This design was run with modified .lib files in place of the original ASAP7 PDK's. Gate delays, capacitances and power were changed (see the excerpt below), so these are not the results of the original ASAP7. The PDK's .lef, .gds and wire RC files are unchanged.

==> src/rtl/alu_ctrl_pkg.sv <==
`default_nettype none
// ============================================================================
// Package     : alu_ctrl_pkg
// Description : Shared ALU function codes, arbiter FSM state and grant-ID type.
// Revision    : 1.0 - initial release
// ============================================================================
package alu_ctrl_pkg;

    localparam logic [2:0] F_AND = 3'b000;
    localparam logic [2:0] F_OR  = 3'b001;
    localparam logic [2:0] F_ADD = 3'b010;
    localparam logic [2:0] F_SUB = 3'b110;
    localparam logic [2:0] F_SLT = 3'b111;

    typedef enum logic [1:0] {
        IDLE  = 2'd0,
        ISSUE = 2'd1,
        RESP  = 2'd2
    } state_t;

    typedef logic grant_id_t;

    // Two-requester one-hot grant collapses to the index of its upper bit.
    function automatic grant_id_t onehot_to_id(input logic [1:0] oh);
        return oh[1];
    endfunction

endpackage : alu_ctrl_pkg
`default_nettype wire

==> src/rtl/arb_rr_pick.sv <==
`default_nettype none
// ============================================================================
// Module      : arb_rr_pick
// Description : Two-way grant selection; round-robin when
//               ALU_ARB_ROUND_ROBIN_EN is defined, fixed priority otherwise.
// Revision    : 1.0 - initial release
// ============================================================================
module arb_rr_pick
    import alu_ctrl_pkg::*;
(
    input  logic       i_valid0,
    input  logic       i_valid1,
    input  grant_id_t  i_ptr,
    output logic [1:0] o_grant
);

`ifdef ALU_ARB_ROUND_ROBIN_EN
    // On contention the requester that did not win last time gets the grant.
    always_comb begin
        o_grant = 2'b00;
        if (i_valid0 && i_valid1) begin
            o_grant = (i_ptr == 1'b1) ? 2'b01 : 2'b10;
        end else if (i_valid0) begin
            o_grant = 2'b01;
        end else if (i_valid1) begin
            o_grant = 2'b10;
        end
    end
`else
    logic w_unused_ptr;
    assign w_unused_ptr = i_ptr;

    always_comb begin
        o_grant = 2'b00;
        if (i_valid0) begin
            o_grant = 2'b01;
        end else if (i_valid1) begin
            o_grant = 2'b10;
        end
    end
`endif

endmodule : arb_rr_pick
`default_nettype wire

==> src/rtl/alu_arbiter.sv <==
`default_nettype none
// ============================================================================
// Module      : alu_arbiter
// Description : Shares one external combinational ALU between two requesters;
//               handshake, issue, response in three cycles.
//               Optional macro: ALU_ARB_ROUND_ROBIN_EN (round-robin grant).
// Revision    : 1.0 - initial release
// ============================================================================
module alu_arbiter
    import alu_ctrl_pkg::*;
#(
    parameter int WIDTH = 32
) (
    input  logic             clk,
    input  logic             reset,

    input  logic             req0_valid,
    output logic             req0_ready,
    input  logic [WIDTH-1:0] req0_a,
    input  logic [WIDTH-1:0] req0_b,
    input  logic [2:0]       req0_f,

    input  logic             req1_valid,
    output logic             req1_ready,
    input  logic [WIDTH-1:0] req1_a,
    input  logic [WIDTH-1:0] req1_b,
    input  logic [2:0]       req1_f,

    output logic             rsp0_valid,
    output logic [WIDTH-1:0] rsp0_y,
    output logic             rsp0_zero,

    output logic             rsp1_valid,
    output logic [WIDTH-1:0] rsp1_y,
    output logic             rsp1_zero,

    output logic [WIDTH-1:0] alu_a,
    output logic [WIDTH-1:0] alu_b,
    output logic [2:0]       alu_f,
    input  logic [WIDTH-1:0] alu_y,
    input  logic             alu_zero
);

    state_t           r_state;
    state_t           w_state_nxt;
    grant_id_t        r_last;
    grant_id_t        r_id;
    grant_id_t        w_gid;
    logic [WIDTH-1:0] r_a;
    logic [WIDTH-1:0] r_b;
    logic [2:0]       r_f;
    logic [1:0]       w_grant;
    logic             w_idle;
    logic             w_hs;
    logic [WIDTH-1:0] r_rsp0_y;
    logic [WIDTH-1:0] r_rsp1_y;
    logic             r_rsp0_zero;
    logic             r_rsp1_zero;

    arb_rr_pick u_pick (
        .i_valid0 (req0_valid),
        .i_valid1 (req1_valid),
        .i_ptr    (r_last),
        .o_grant  (w_grant)
    );

    // Ready is held low while reset is asserted, whatever the current state.
    assign w_idle     = (r_state == IDLE) && !reset;
    assign req0_ready = w_idle && w_grant[0];
    assign req1_ready = w_idle && w_grant[1];
    assign w_hs       = req0_ready || req1_ready;
    assign w_gid      = onehot_to_id(w_grant);

    always_ff @(posedge clk) begin
        if (reset) begin
            r_state <= IDLE;
        end else begin
            r_state <= w_state_nxt;
        end
    end

    always_comb begin
        w_state_nxt = r_state;
        case (r_state)
            IDLE:    if (w_hs) w_state_nxt = ISSUE;
            ISSUE:   w_state_nxt = RESP;
            RESP:    w_state_nxt = IDLE;
            default: w_state_nxt = IDLE;
        endcase
    end

    always_ff @(posedge clk) begin
        if (reset) begin
            r_a    <= '0;
            r_b    <= '0;
            r_f    <= '0;
            r_id   <= 1'b0;
            r_last <= 1'b1;
        end else if (w_hs) begin
            r_a    <= w_gid ? req1_a : req0_a;
            r_b    <= w_gid ? req1_b : req0_b;
            r_f    <= w_gid ? req1_f : req0_f;
            r_id   <= w_gid;
            r_last <= w_gid;
        end
    end

    always_comb begin
        alu_a = '0;
        alu_b = '0;
        alu_f = '0;
        if (r_state == ISSUE) begin
            alu_a = r_a;
            alu_b = r_b;
            alu_f = r_f;
        end
    end

    // Per-requester result registers only move when that requester is served.
    always_ff @(posedge clk) begin
        if (reset) begin
            r_rsp0_y    <= '0;
            r_rsp0_zero <= 1'b0;
            r_rsp1_y    <= '0;
            r_rsp1_zero <= 1'b0;
        end else if (r_state == ISSUE) begin
            if (r_id == 1'b0) begin
                r_rsp0_y    <= alu_y;
                r_rsp0_zero <= alu_zero;
            end else begin
                r_rsp1_y    <= alu_y;
                r_rsp1_zero <= alu_zero;
            end
        end
    end

    assign rsp0_valid = (r_state == RESP) && (r_id == 1'b0);
    assign rsp1_valid = (r_state == RESP) && (r_id == 1'b1);
    assign rsp0_y     = r_rsp0_y;
    assign rsp0_zero  = r_rsp0_zero;
    assign rsp1_y     = r_rsp1_y;
    assign rsp1_zero  = r_rsp1_zero;

endmodule : alu_arbiter
`default_nettype wire

==> config.mk <==
export PLATFORM = asap7
export DESIGN_NAME = alu_arbiter
export DESIGN_NICKNAME = d
export VERILOG_FILES = /design/src/rtl/alu_ctrl_pkg.sv /design/src/rtl/arb_rr_pick.sv /design/src/rtl/alu_arbiter.sv
export SDC_FILE = /design/constraint.sdc
export NUM_CORES = 1
export LEC_CHECK = 0
export ABC_AREA = 1
export BUFFER_PORTS_ARGS = -buffer_cell BUFx4_ASAP7_75t_R
export CORE_MARGIN = 1
export CORE_UTILIZATION = 51
export CORNER = TC
export CTS_CLUSTER_SIZE = 24
export DETAILED_ROUTE_END_ITERATION = 7
export PLACE_DENSITY = 0.9
export SLEW_MARGIN = 40
export SYNTH_ARGS = -nofsm -noshare
export SYNTH_HDL_FRONTEND = slang
export SYNTH_SLANG_ARGS = --single-unit
export TC_NLDM_LIB_FILES = /design/modified/asap7sc7p5t_AO_RVT_TT_nldm_211120.lib /design/modified/asap7sc7p5t_INVBUF_RVT_TT_nldm_220122.lib /design/modified/asap7sc7p5t_OA_RVT_TT_nldm_211120.lib /design/modified/asap7sc7p5t_SIMPLE_RVT_TT_nldm_211120.lib /design/modified/asap7sc7p5t_SEQ_RVT_TT_nldm_220123.lib
export TNS_END_PERCENT = 30
==> constraint.sdc <==
# times in ps, capacitances in fF
create_clock -name clk -period 190 [get_ports clk]
set_input_delay 19 -clock clk [delete_from_list [all_inputs] [get_ports clk]]
set_output_delay 19 -clock clk [all_outputs]
set_load 5 [all_outputs]
==> asap7_excerpts/config.mk <==
# Some lines of asap7/config.mk
# A value set with ?= is a default, which the design's own settings replace.
export DONT_USE_CELLS          = *x1p*_ASAP7* *xp*_ASAP7*
export DONT_USE_CELLS          += SDF* ICG*
export PLACE_DENSITY ?= 0.60
export MIN_ROUTING_LAYER       ?= M2
export MIN_CLK_ROUTING_LAYER   ?= M4
export MAX_ROUTING_LAYER       ?= M7
==> asap7_excerpts/tech.lef <==
# Some lines of asap7/lef/asap7_tech_1x_201209.lef
LAYER M2
  TYPE ROUTING ;
  DIRECTION HORIZONTAL ;
  WIDTH 0.018 ;
  PITCH 0.045 0.036 ;
END M2
LAYER M3
  TYPE ROUTING ;
  DIRECTION VERTICAL ;
  PITCH 0.036 ;
  WIDTH 0.018 ;
END M3
LAYER M4
  TYPE ROUTING ;
  DIRECTION HORIZONTAL ;
  PITCH 0.048 ;
  WIDTH 0.024 ;
END M4
LAYER M5
  TYPE ROUTING ;
  DIRECTION VERTICAL ;
  PITCH 0.048 ;
  WIDTH 0.024 ;
END M5
LAYER M6
  TYPE ROUTING ;
  DIRECTION HORIZONTAL ;
  PITCH 0.064 ;
  WIDTH 0.032 ;
END M6
LAYER M7
  TYPE ROUTING ;
  DIRECTION VERTICAL ;
  PITCH 0.064 ;
  WIDTH 0.032 ;
  TYPE ROUTING ;
  DIRECTION VERTICAL ;
END M7
# Some lines of asap7/lef/asap7sc7p5t_28_R_1x_220121a.lef
SITE asap7sc7p5t
  CLASS CORE ;
  SIZE 0.054 BY 0.270 ;
END asap7sc7p5t
==> asap7_excerpts/setRC.tcl <==
# Some lines of asap7/setRC.tcl
# kohm/um and fF/um, for estimates until the routed wires are extracted.
set_layer_rc -layer M2 -resistance 4.62311E-02 -capacitance 1.84542E-01
set_layer_rc -layer M3 -resistance 3.63251E-02 -capacitance 1.53955E-01
set_layer_rc -layer M4 -resistance 2.03083E-02 -capacitance 1.89434E-01
set_layer_rc -layer M5 -resistance 1.93005E-02 -capacitance 1.71593E-01
set_layer_rc -layer M6 -resistance 1.18619E-02 -capacitance 1.76146E-01
set_layer_rc -layer M7 -resistance 1.25311E-02 -capacitance 1.47030E-01
set_wire_rc -signal -resistance 3.23151E-02 -capacitance 1.73323E-01
set_wire_rc -clock -resistance 5.13971E-02 -capacitance 1.44549E-01
==> asap7_excerpts/modified/cells.lib <==
/* modified .lib (not the original values) */
/* Excerpt of the modified library that the flow read. It holds, for a selection of cell families,
   the type with the most instances after synthesis. It also covers part of the worst setup path
   after synthesis. Some of that path's arcs have their delay table, with only the index points near
   the path's slews and loads. Further tables are examples, with their first few index points only.
   Units and nominal conditions, the same in each file, are given once. Everything else is left out.
   */
/* /design/modified/asap7sc7p5t_AO_RVT_TT_nldm_211120.lib (modified) */
library (asap7sc7p5t_AO_RVT_TT_nldm_211120) {
  delay_model : table_lookup;
  capacitive_load_unit (1,ff);
  leakage_power_unit : "1pW";
  time_unit : "1ps";
  voltage_unit : "1V";
  nom_voltage : 0.7;
  lu_table_template (delay_template_7x7_x1) {
    variable_1 : input_net_transition;
    variable_2 : total_output_net_capacitance;
  }
  cell (AO21x1_ASAP7_75t_R) {
    area : 0.08748;
    leakage_power () {
      value : 88.5731;
    }
    pin (Y) {
      direction : output;
      function : "(A1 * A2) + (B)";
      max_capacitance : 46.08;
      timing () {
        related_pin : "A1";
        timing_sense : positive_unate;
        timing_type : combinational;
        cell_rise (delay_template_7x7_x1) {
          index_1 ("5, 10, 20");
          index_2 ("0.72, 1.44");
          values ( \
            "10.602, 12.6828", \
            "11.3064, 13.3863", \
            "12.6004, 14.6825" \
          );
        }
      }
    }
    pin (A1) {
      direction : input;
      capacitance : 0.489302;
    }
    pin (A2) {
      direction : input;
      capacitance : 0.501618;
    }
    pin (B) {
      direction : input;
      capacitance : 0.502249;
    }
  }
}
/* /design/modified/asap7sc7p5t_INVBUF_RVT_TT_nldm_220122.lib (modified) */
library (asap7sc7p5t_INVBUF_RVT_TT_nldm_211120) {
  lu_table_template (delay_template_7x7_x1) {
    variable_1 : input_net_transition;
    variable_2 : total_output_net_capacitance;
  }
  power_lut_template (power_template_7x7_x1) {
    variable_1 : input_transition_time;
    variable_2 : total_output_net_capacitance;
  }
  cell (BUFx2_ASAP7_75t_R) {
    area : 0.0729;
    leakage_power () {
      value : 184.175;
    }
    pin (Y) {
      direction : output;
      function : "A";
      max_capacitance : 92.16;
    }
    pin (A) {
      direction : input;
      capacitance : 0.571679;
    }
  }
  cell (BUFx3_ASAP7_75t_R) {
    area : 0.08748;
    pin (Y) {
      direction : output;
      function : "A";
      max_capacitance : 92.16;
      timing () {
        related_pin : "A";
        timing_sense : positive_unate;
        timing_type : combinational;
        cell_rise (delay_template_7x7_x1) {
          index_1 ("20, 40, 80");
          index_2 ("2.88, 5.76, 11.52, 23.04");
          values ( \
            "15.7117, 18.6031, 23.9852, 34.5885", \
            "19.3676, 22.3074, 27.7573, 38.3493", \
            "24.3281, 27.2951, 32.7493, 43.361" \
          );
        }
      }
    }
    pin (A) {
      direction : input;
      capacitance : 0.673661;
    }
  }
  cell (INVx1_ASAP7_75t_R) {
    area : 0.04374;
    leakage_power () {
      value : 47.0661;
    }
    pin (Y) {
      direction : output;
      function : "!A";
      max_capacitance : 46.08;
      internal_power () {
        related_pin : "A";
        rise_power (power_template_7x7_x1) {
          index_1 ("5, 10, 20");
          index_2 ("0.72, 1.44");
          values ( \
            "0.121576, 0.124757", \
            "0.116237, 0.119238", \
            "0.114365, 0.116262" \
          );
        }
      }
    }
    pin (A) {
      direction : input;
      capacitance : 0.650924;
    }
  }
  cell (INVx2_ASAP7_75t_R) {
    area : 0.05832;
    pin (Y) {
      direction : output;
      function : "!A";
      max_capacitance : 92.16;
      timing () {
        related_pin : "A";
        timing_sense : negative_unate;
        timing_type : combinational;
        cell_rise (delay_template_7x7_x1) {
          index_1 ("20, 40");
          index_2 ("2.88, 5.76");
          values ( \
            "13.93, 19.5337", \
            "18.8785, 26.1425" \
          );
        }
      }
    }
    pin (A) {
      direction : input;
      capacitance : 1.25245;
    }
  }
}
/* /design/modified/asap7sc7p5t_SIMPLE_RVT_TT_nldm_211120.lib (modified) */
library (asap7sc7p5t_SIMPLE_RVT_TT_nldm_211120) {
  lu_table_template (delay_template_7x7_x1) {
    variable_1 : input_net_transition;
    variable_2 : total_output_net_capacitance;
  }
  power_lut_template (power_template_7x7_x1) {
    variable_1 : input_transition_time;
    variable_2 : total_output_net_capacitance;
  }
  cell (AND3x1_ASAP7_75t_R) {
    area : 0.08748;
    leakage_power () {
      value : 90.684;
    }
    pin (Y) {
      direction : output;
      function : "(A * B * C)";
      max_capacitance : 46.08;
      timing () {
        related_pin : "B";
        timing_sense : positive_unate;
        timing_type : combinational;
        cell_rise (delay_template_7x7_x1) {
          index_1 ("20, 40");
          index_2 ("2.88, 5.76, 11.52");
          values ( \
            "34.6969, 45.9208, 67.6504", \
            "38.6105, 49.9018, 71.6402" \
          );
        }
      }
    }
    pin (A) {
      direction : input;
      capacitance : 0.636935;
    }
    pin (B) {
      direction : input;
      capacitance : 0.597256;
    }
    pin (C) {
      direction : input;
      capacitance : 0.596473;
    }
  }
  cell (NAND2x1_ASAP7_75t_R) {
    area : 0.08748;
    leakage_power () {
      value : 105.833;
    }
    pin (Y) {
      direction : output;
      function : "(!A) + (!B)";
      max_capacitance : 46.08;
      timing () {
        related_pin : "A";
        timing_sense : negative_unate;
        timing_type : combinational;
        cell_rise (delay_template_7x7_x1) {
          index_1 ("5, 10");
          index_2 ("0.72, 1.44, 2.88");
          values ( \
            "7.78283, 10.006, 14.3421", \
            "9.06937, 11.3655, 15.6871" \
          );
        }
      }
      internal_power () {
        related_pin : "B";
        rise_power (power_template_7x7_x1) {
          index_1 ("5, 10");
          index_2 ("0.72, 1.44, 2.88");
          values ( \
            "0.151238, 0.157254, 0.162127", \
            "0.145288, 0.150002, 0.155454" \
          );
        }
      }
    }
    pin (A) {
      direction : input;
      capacitance : 0.881263;
    }
    pin (B) {
      direction : input;
      capacitance : 0.881395;
    }
  }
  cell (NOR2x1_ASAP7_75t_R) {
    area : 0.08748;
    leakage_power () {
      value : 98.4754;
    }
    pin (Y) {
      direction : output;
      function : "(!A * !B)";
      max_capacitance : 46.08;
      timing () {
        related_pin : "A";
        timing_sense : negative_unate;
        timing_type : combinational;
        cell_rise (delay_template_7x7_x1) {
          index_1 ("5, 10");
          index_2 ("0.72, 1.44, 2.88");
          values ( \
            "6.36236, 8.28569, 12.0747", \
            "7.39311, 9.33163, 13.1403" \
          );
        }
      }
    }
    pin (A) {
      direction : input;
      capacitance : 0.991346;
    }
    pin (B) {
      direction : input;
      capacitance : 1.00701;
    }
  }
  cell (OR2x2_ASAP7_75t_R) {
    area : 0.08748;
    leakage_power () {
      value : 145.68;
    }
    pin (Y) {
      direction : output;
      function : "(A) + (B)";
      max_capacitance : 92.16;
      timing () {
        related_pin : "A";
        timing_sense : positive_unate;
        timing_type : combinational;
        cell_rise (delay_template_7x7_x1) {
          index_1 ("5, 10");
          index_2 ("1.44, 2.88, 5.76");
          values ( \
            "10.8403, 12.8169, 16.3529", \
            "11.8739, 13.8599, 17.3974" \
          );
        }
      }
    }
    pin (A) {
      direction : input;
      capacitance : 0.516851;
    }
    pin (B) {
      direction : input;
      capacitance : 0.531179;
    }
  }
}
/* /design/modified/asap7sc7p5t_SEQ_RVT_TT_nldm_220123.lib (modified) */
library (asap7sc7p5t_SEQ_RVT_TT_nldm_220123) {
  lu_table_template (delay_template_7x7) {
    variable_1 : input_net_transition;
    variable_2 : total_output_net_capacitance;
  }
  power_lut_template (passive_power_template_7x1) {
    variable_1 : input_transition_time;
  }
  cell (DFFHQNx1_ASAP7_75t_R) {
    area : 0.2916;
    leakage_power () {
      value : 280.279;
    }
    pin (QN) {
      direction : output;
      function : "IQN";
      max_capacitance : 46.08;
      timing () {
        related_pin : "CLK";
        timing_sense : non_unate;
        timing_type : rising_edge;
        cell_fall (delay_template_7x7) {
          index_1 ("5, 10, 20");
          index_2 ("1.44, 2.88, 5.76");
          values ( \
            "39.4907, 45.977, 55.6695", \
            "40.8459, 47.3328, 57.0256", \
            "43.3987, 49.8844, 59.5796" \
          );
        }
      }
    }
    pin (CLK) {
      direction : input;
      capacitance : 0.375041;
      internal_power () {
        when : "(!D * !QN)";
        fall_power (passive_power_template_7x1) {
          index_1 ("5, 10");
          values ( \
            "0.763203, 0.758639" \
          );
        }
      }
    }
    pin (D) {
      direction : input;
      capacitance : 0.441469;
    }
    ff (IQN,IQNN) {
      clocked_on : "CLK";
      next_state : "!D";
    }
  }
}
(results with the modified .lib)
**Yosys cells after proc, flatten, opt, wreduce, memory -nomap -nowiden**

Index checks and enable logic that the tools add are counted.

- Bits in registers: 136
- Bits in latches: 0
- Memory bits (writable): 0
- Bits in read-only memories: 0
- Word-level logic and storage cells: 33
- Memories: 0

- Add/sub/neg operators: 0
- Multiply operators: 0
- Divide/modulo/power cells: 0
- $lt $le $gt $ge: 0
- Equality and inequality tests: 3
- Shift-type cells: 0
- Multiplexer cells: 10
- Bitwise logic cells: 1
- Reduce and logical (&&, ||, !) cells: 10

Operators with widths:

| operator | count |
|---|---|
| two-way mux 32 bit | 4 |
| two-way mux 2 bit | 3 |
| two-way mux 3 bit | 2 |
| logical AND 1 bit | 5 |
| one-hot mux 2 bit (2 select lines) | 1 |
| AND reduction 2 bit | 2 |
| == test 2 x 1 -> 1 bit (second input constant) | 1 |
| == test 2 bit (second input constant) | 1 |
| zero test 2 bit | 1 |
| inequality test 2 bit (second input constant) | 1 |
| zero test 1 bit | 1 |
| logical OR 1 bit | 1 |
| inverter 1 bit | 1 |

**Depth between registers and ports, before layout**

- Depth after elaboration: 6
- Mapped depth: 8
- Gate-level depth less buffers: 5

**Hierarchy**

A second synthesis with hierarchy kept.

- Cells, all modules: 969
- Area, all modules: 114.103 um^2

Modules (own cells, without submodules):

| module | times used | cells each | area each (um^2) | sequential area each (um^2) |
|---|---|---|---|---|
| alu_arbiter | 1 | 966 | 113.826 | 39.949 |
| arb_rr_pick | 1 | 3 | 0.277 | 0.000 |

**Worst setup path after synthesis**

OpenSTA, ideal clock, no wires.

- Kind: register to output
- Start point: register r_state[0]
- End point: output port alu_a[14]
- Data arrival time: 150.6 ps
- Data required time: 171.0 ps
- Setup slack: 20.4 ps
- Stages on the path, launching flop included: 5
- Path buffers: 2
- Path through: DFFHQNx1 INVx2 BUFx3 BUFx2 AND3x1

- Longest elaborated chain between the ends: 2

Ends and longest elaborated chain:

| item | line | source |
|---|---|---|
| from (decl) | alu_arbiter.sv:44 | `state_t r_state;` |
| from (signal assigned) | alu_arbiter.sv:78 | `r_state <= w_state_nxt;` |
| == test 2 x 1 -> 1 bit | alu_arbiter.sv:112 | `if (r_state == ISSUE) begin` |
| two-way mux 32 bit | alu_arbiter.sv:112 |  |
| to (decl) | alu_arbiter.sv:37 | `output logic [WIDTH-1:0] alu_a,` |

No other way between the ends.

**Worst setup path after layout**

- Start point: register r_state[0]
- End point: output port alu_a[28]

The elaborated chain is that of the path after synthesis.

**The excerpt's cells in the synthesized netlist**

Cells by type:

| cell type | count | area of all instances (um^2) |
|---|---|---|
| INVx1 | 203 | 8.879 |
| DFFHQNx1 | 136 | 39.658 |
| NAND2x1 | 136 | 11.897 |
| AND3x1 | 70 | 6.124 |
| AO21x1 | 68 | 5.949 |
| NOR2x1 | 67 | 5.861 |
| OR2x2 | 67 | 5.861 |
| BUFx2 | 53 | 3.864 |
| BUFx3 | 20 | 1.750 |
| INVx2 | 4 | 0.233 |
| types not in the excerpt (7) | 220 | 33.592 |
| all cells | 1044 | 123.668 |

**Worst setup path after synthesis, arc by arc**

OpenSTA, ideal clock, no wires.

- Kind: register to output
- Clock arrival at the launching flip-flop: 0.0 ps

Arc by arc:

| cell type | pins | transitions | input transition (ps) | output load (fF) | arc delay (ps) |
|---|---|---|---|---|---|
| DFFHQNx1 | CLK to QN | rise to fall | 0.0 | 4.43 | 49.8 |
| INVx2 | A to Y | fall to rise | 34.9 | 2.96 | 17.8 |
| BUFx3 | A to Y | rise to rise | 20.4 | 6.02 | 18.9 |
| BUFx2 | A to Y | rise to rise | 15.1 | 5.97 | 21.0 |
| AND3x1 | B to Y | rise to rise | 20.6 | 5.00 | 43.1 |

- Data arrival time: 150.6 ps
- Data required time: 171.0 ps
- Setup slack: 20.4 ps

(results with the modified .lib)
==> summary.txt <==
Timing
  – Period minus WS final: 220.3 ps
  – Clock skew: 3.078 ps
  – Actual slew at the worst max-slew pin: 177.2 ps
  – Worst setup margin: -30.26 ps
  – Fmax: 4.540 GHz
  – Final Max Slew Viols: 0
  – Final setup viols: 71
  – Unrepaired setup endpoints after global routing: yes
  – Final Cycle Share: 115.9%
  – Final hold vios: 0
  – Slew headroom: 44.63%

CTS
  – Clock Path Buffers: 2
  – CTS clock-pin slew for the worst setup and hold paths: 12 ps
  – Root Driver: BUFx4
  – Insertion delay to the later sink of the worst-skew pair: 56 ps
  – CTS tree: done
  – H-Tree Depth: 4
  – Clock tree sinks: 136
  – Cts bufs inserted: 17

Die
  – Top-level port count: 308
  – Core footprint: 238.5 um2
  – Die Width: 17.57 um
  – Row count: 57
  – Die H: 17.57 um
  – Die area: about 300 um2
  – Initial core utilization: between 50% and 60%

GRT
  – Largest net degree at the start of global routing: between 100 and 150
  – GRT Overall Usage: 12.39%
  – Gr ovfl total: 0
  – First-pass GRT wire length: roughly 5000 um
  – Vias in the first global route: 10,406

Drt
  – Final ANT Viol Nets: 0
  – Routed WL per cell: between 1.5 and 2 um
  – Via density: between 6 and 7
  – Drt total wl: 3219 um
  – Drt pass-1 iters: 4
  – Drc violations: 0
  – Initial drt markers: 186
  – Vias post-DR: 10,557

Synthesis
  – Post-synth cell types: 17
  – Area leader, netlist: DFFHQNx1
  – Post-synthesis cell area: 123.7 um2
  – Ys flop type: DFFHQNx1
  – Async SR Flop Fraction: 0%
  – Synthesized instance count: 1,044
  – Synth top area cells: DFFHQNx1 32%, NAND2x1 9.6%, AOI211x1 9.5%
  – Synth Warn #: 1
  – Yosys reg bits: 136
  – Synthesized net count: 1,215
  – Synth Area per Inst: 0.1185 um2
  – Register area share after synthesis: around 32%
  – Area share of the largest cell type after synthesis: 32.07%

Final layout
  – Commonest non-fill, non-tap cell in the layout: BUFx4
  – Antenna Cells: 0
  – Fillers: a little over 900
  – Commonest cells after routing, fill and taps aside: 267 x BUFx4, 203 x INVx1, 202 x BUFx2
  – Syn-to-layout area delta: 42.58%
  – Finished Cell Area: about 180 um2
  – Final Core Density: about three quarters
  – Final Non-Filler Cells: roughly 1,600
  – Share of cells above drive strength 1: 42.15%
  – Nets: 1,686

Placement
  – # port buffers: 307
  – Place WS: 20.59 ps
  – Placed cell count: 1,405
  – GP Congestion: 0.5443
  – Cell Area, Placed: 153.3 um2
  – Detail Placement HPWL: 2080 um

Power and ir drop
  – NetSw: between 700 and 800 uW
  – Peak VDD IR: 7.571 mV
  – Clock Power Share: 34.9%
  – Leak Pwr: 0.2028 uW
  – Net Sw Frac: between 20% and 30%
  – Int Pwr: 2293 uW
  – Pwr/cell area: 17,260 nW/um2
  – Sequential share of power: 42.3%
  – Overall power: 3043 uW
  – Comb pwr share: a little under a quarter

Worst setup path
  – Worst EP required: 171 ps
  – Worst-path cell chain: INVx3 -> BUFx16f -> AND3x1 -> BUFx5
  – Setup slack, reg-to-reg: about 8.6 ps
  – Data arrival, critical path: 201 ps
  – Crit start category: flop
  – Critical Path Max Stage Delay: ~46 ps
  – Crit-path slowest cell: DFFHQNx1
  – WS Path Type: flop to output port
  – Worst-path fanout max: 26
  – CP bufs+invs: 3
  – Worst setup EP type: output port
  – CP delay by family, top: buffers and inverters

Status
  – Outcome: complete, but fails checks
  – Failing checks: setup timing

Job
  – Max Cap Viol: 0

Min path
  – Hold Crit Class: primary input to flop
[registers in the layout, indices dropped and copies added (netlist names)]
name       cells
r_a           32
r_b           32
r_f            3
r_id           1
r_state        2
rsp0_y        32
rsp0_zero      1
rsp1_y        32
rsp1_zero      1
[worst paths after layout]
check / start / to / cells after the start
max reg2reg: r_state[1] / rsp0_y[29] / 5
min: alu_y[14] / rsp1_y[14] / 5
max: r_state[0] / alu_a[28] / 4
min reg2reg: rsp0_y[4] / rsp0_y[4] / 1
[logic make-up (layout without fill, tap and decap cells)]
group,after synthesis,count (layout),share of synthesized area (%)
DFF,136,136,32.07
and+or+nand+nor,411,411,33.08
buffers and inverters,295,779,14.24
AOI/OAI and AO/OA,202,202,20.61
[stage by stage]
step | TNS [ps] | hold WS [ps]
final | -1569 | 3.005
after global routing | -1965 | 0.2461
after CTS | -1398 | 1.266
after detailed placement | 0 | 39.25
after global placement | 0 | 38.93
after floorplan | 0 | 21.35
[final cells by class]
| type | instances | area, um2 | share of cell area [%] |
|---|---|---|---|
| inverter | 207 | 9.156 | 5.193 |
| sequential | 136 | 39.67 | 22.50 |
| clock inverter | 8 | 0.7873 | 0.4465 |
| timing repair buffer | 540 | 51.03 | 28.94 |
| clock buffer | 24 | 5.963 | 3.382 |
| tap | 114 | 3.324 | 1.885 |
| multi-input combinational | 613 | 66.40 | 37.65 |
[layer usage]
layer	wire length, um	track usage (%)
M2	990	23.24
M3	1676	27.13
M4	336	4.709
M5	215	5.205
M6	0	0
M7	0	0
[worst register-to-register path: cells and delay by family (launching register included)]
| kind | cells | stage delay (ps) |
|---|---|---|
| compound gates | 1 | 12 |
| buf+inv | 2 | 43 |
| flops | 1 | 62 |
| simple gates | 2 | 49 |
[Yosys cell counts (9+ instances only)]
cell and n:
INVx1 203, DFFHQNx1 136, NAND2x1 136, AND3x1 70, AO21x1 68, AOI211x1 67, AOI21x1 67, NAND3x1 67
NOR2x1 67, OR2x2 67, BUFx2 53, BUFx3 20, BUFx6f 9
[timing repair]
| action | in CTS | in global routing |
|---|---|---|
| gates resized for setup | 83 | 7 |
| setup buffers | 1 | 0 |
| setup endpoints to repair | 71 | 71 |
| hold endpoints to repair | 135 | 2 |
| cloned | 1 | 1 |
| pin swaps | 20 | 6 |
| hold buffers | 201 | 1 |
[power groups by stage]
stage	Clock, uW	Combinational, uW	Sequential (uW)
2_1_floorplan	0	414	1310
3_3_place_gp	0	584	1310
3_5_place_dp	0	591	1310
4_1_cts	1070	686	1290
5_1_grt	1090	721	1290
6_report	1060	695	1290
(Power assumes the default switching activity.)
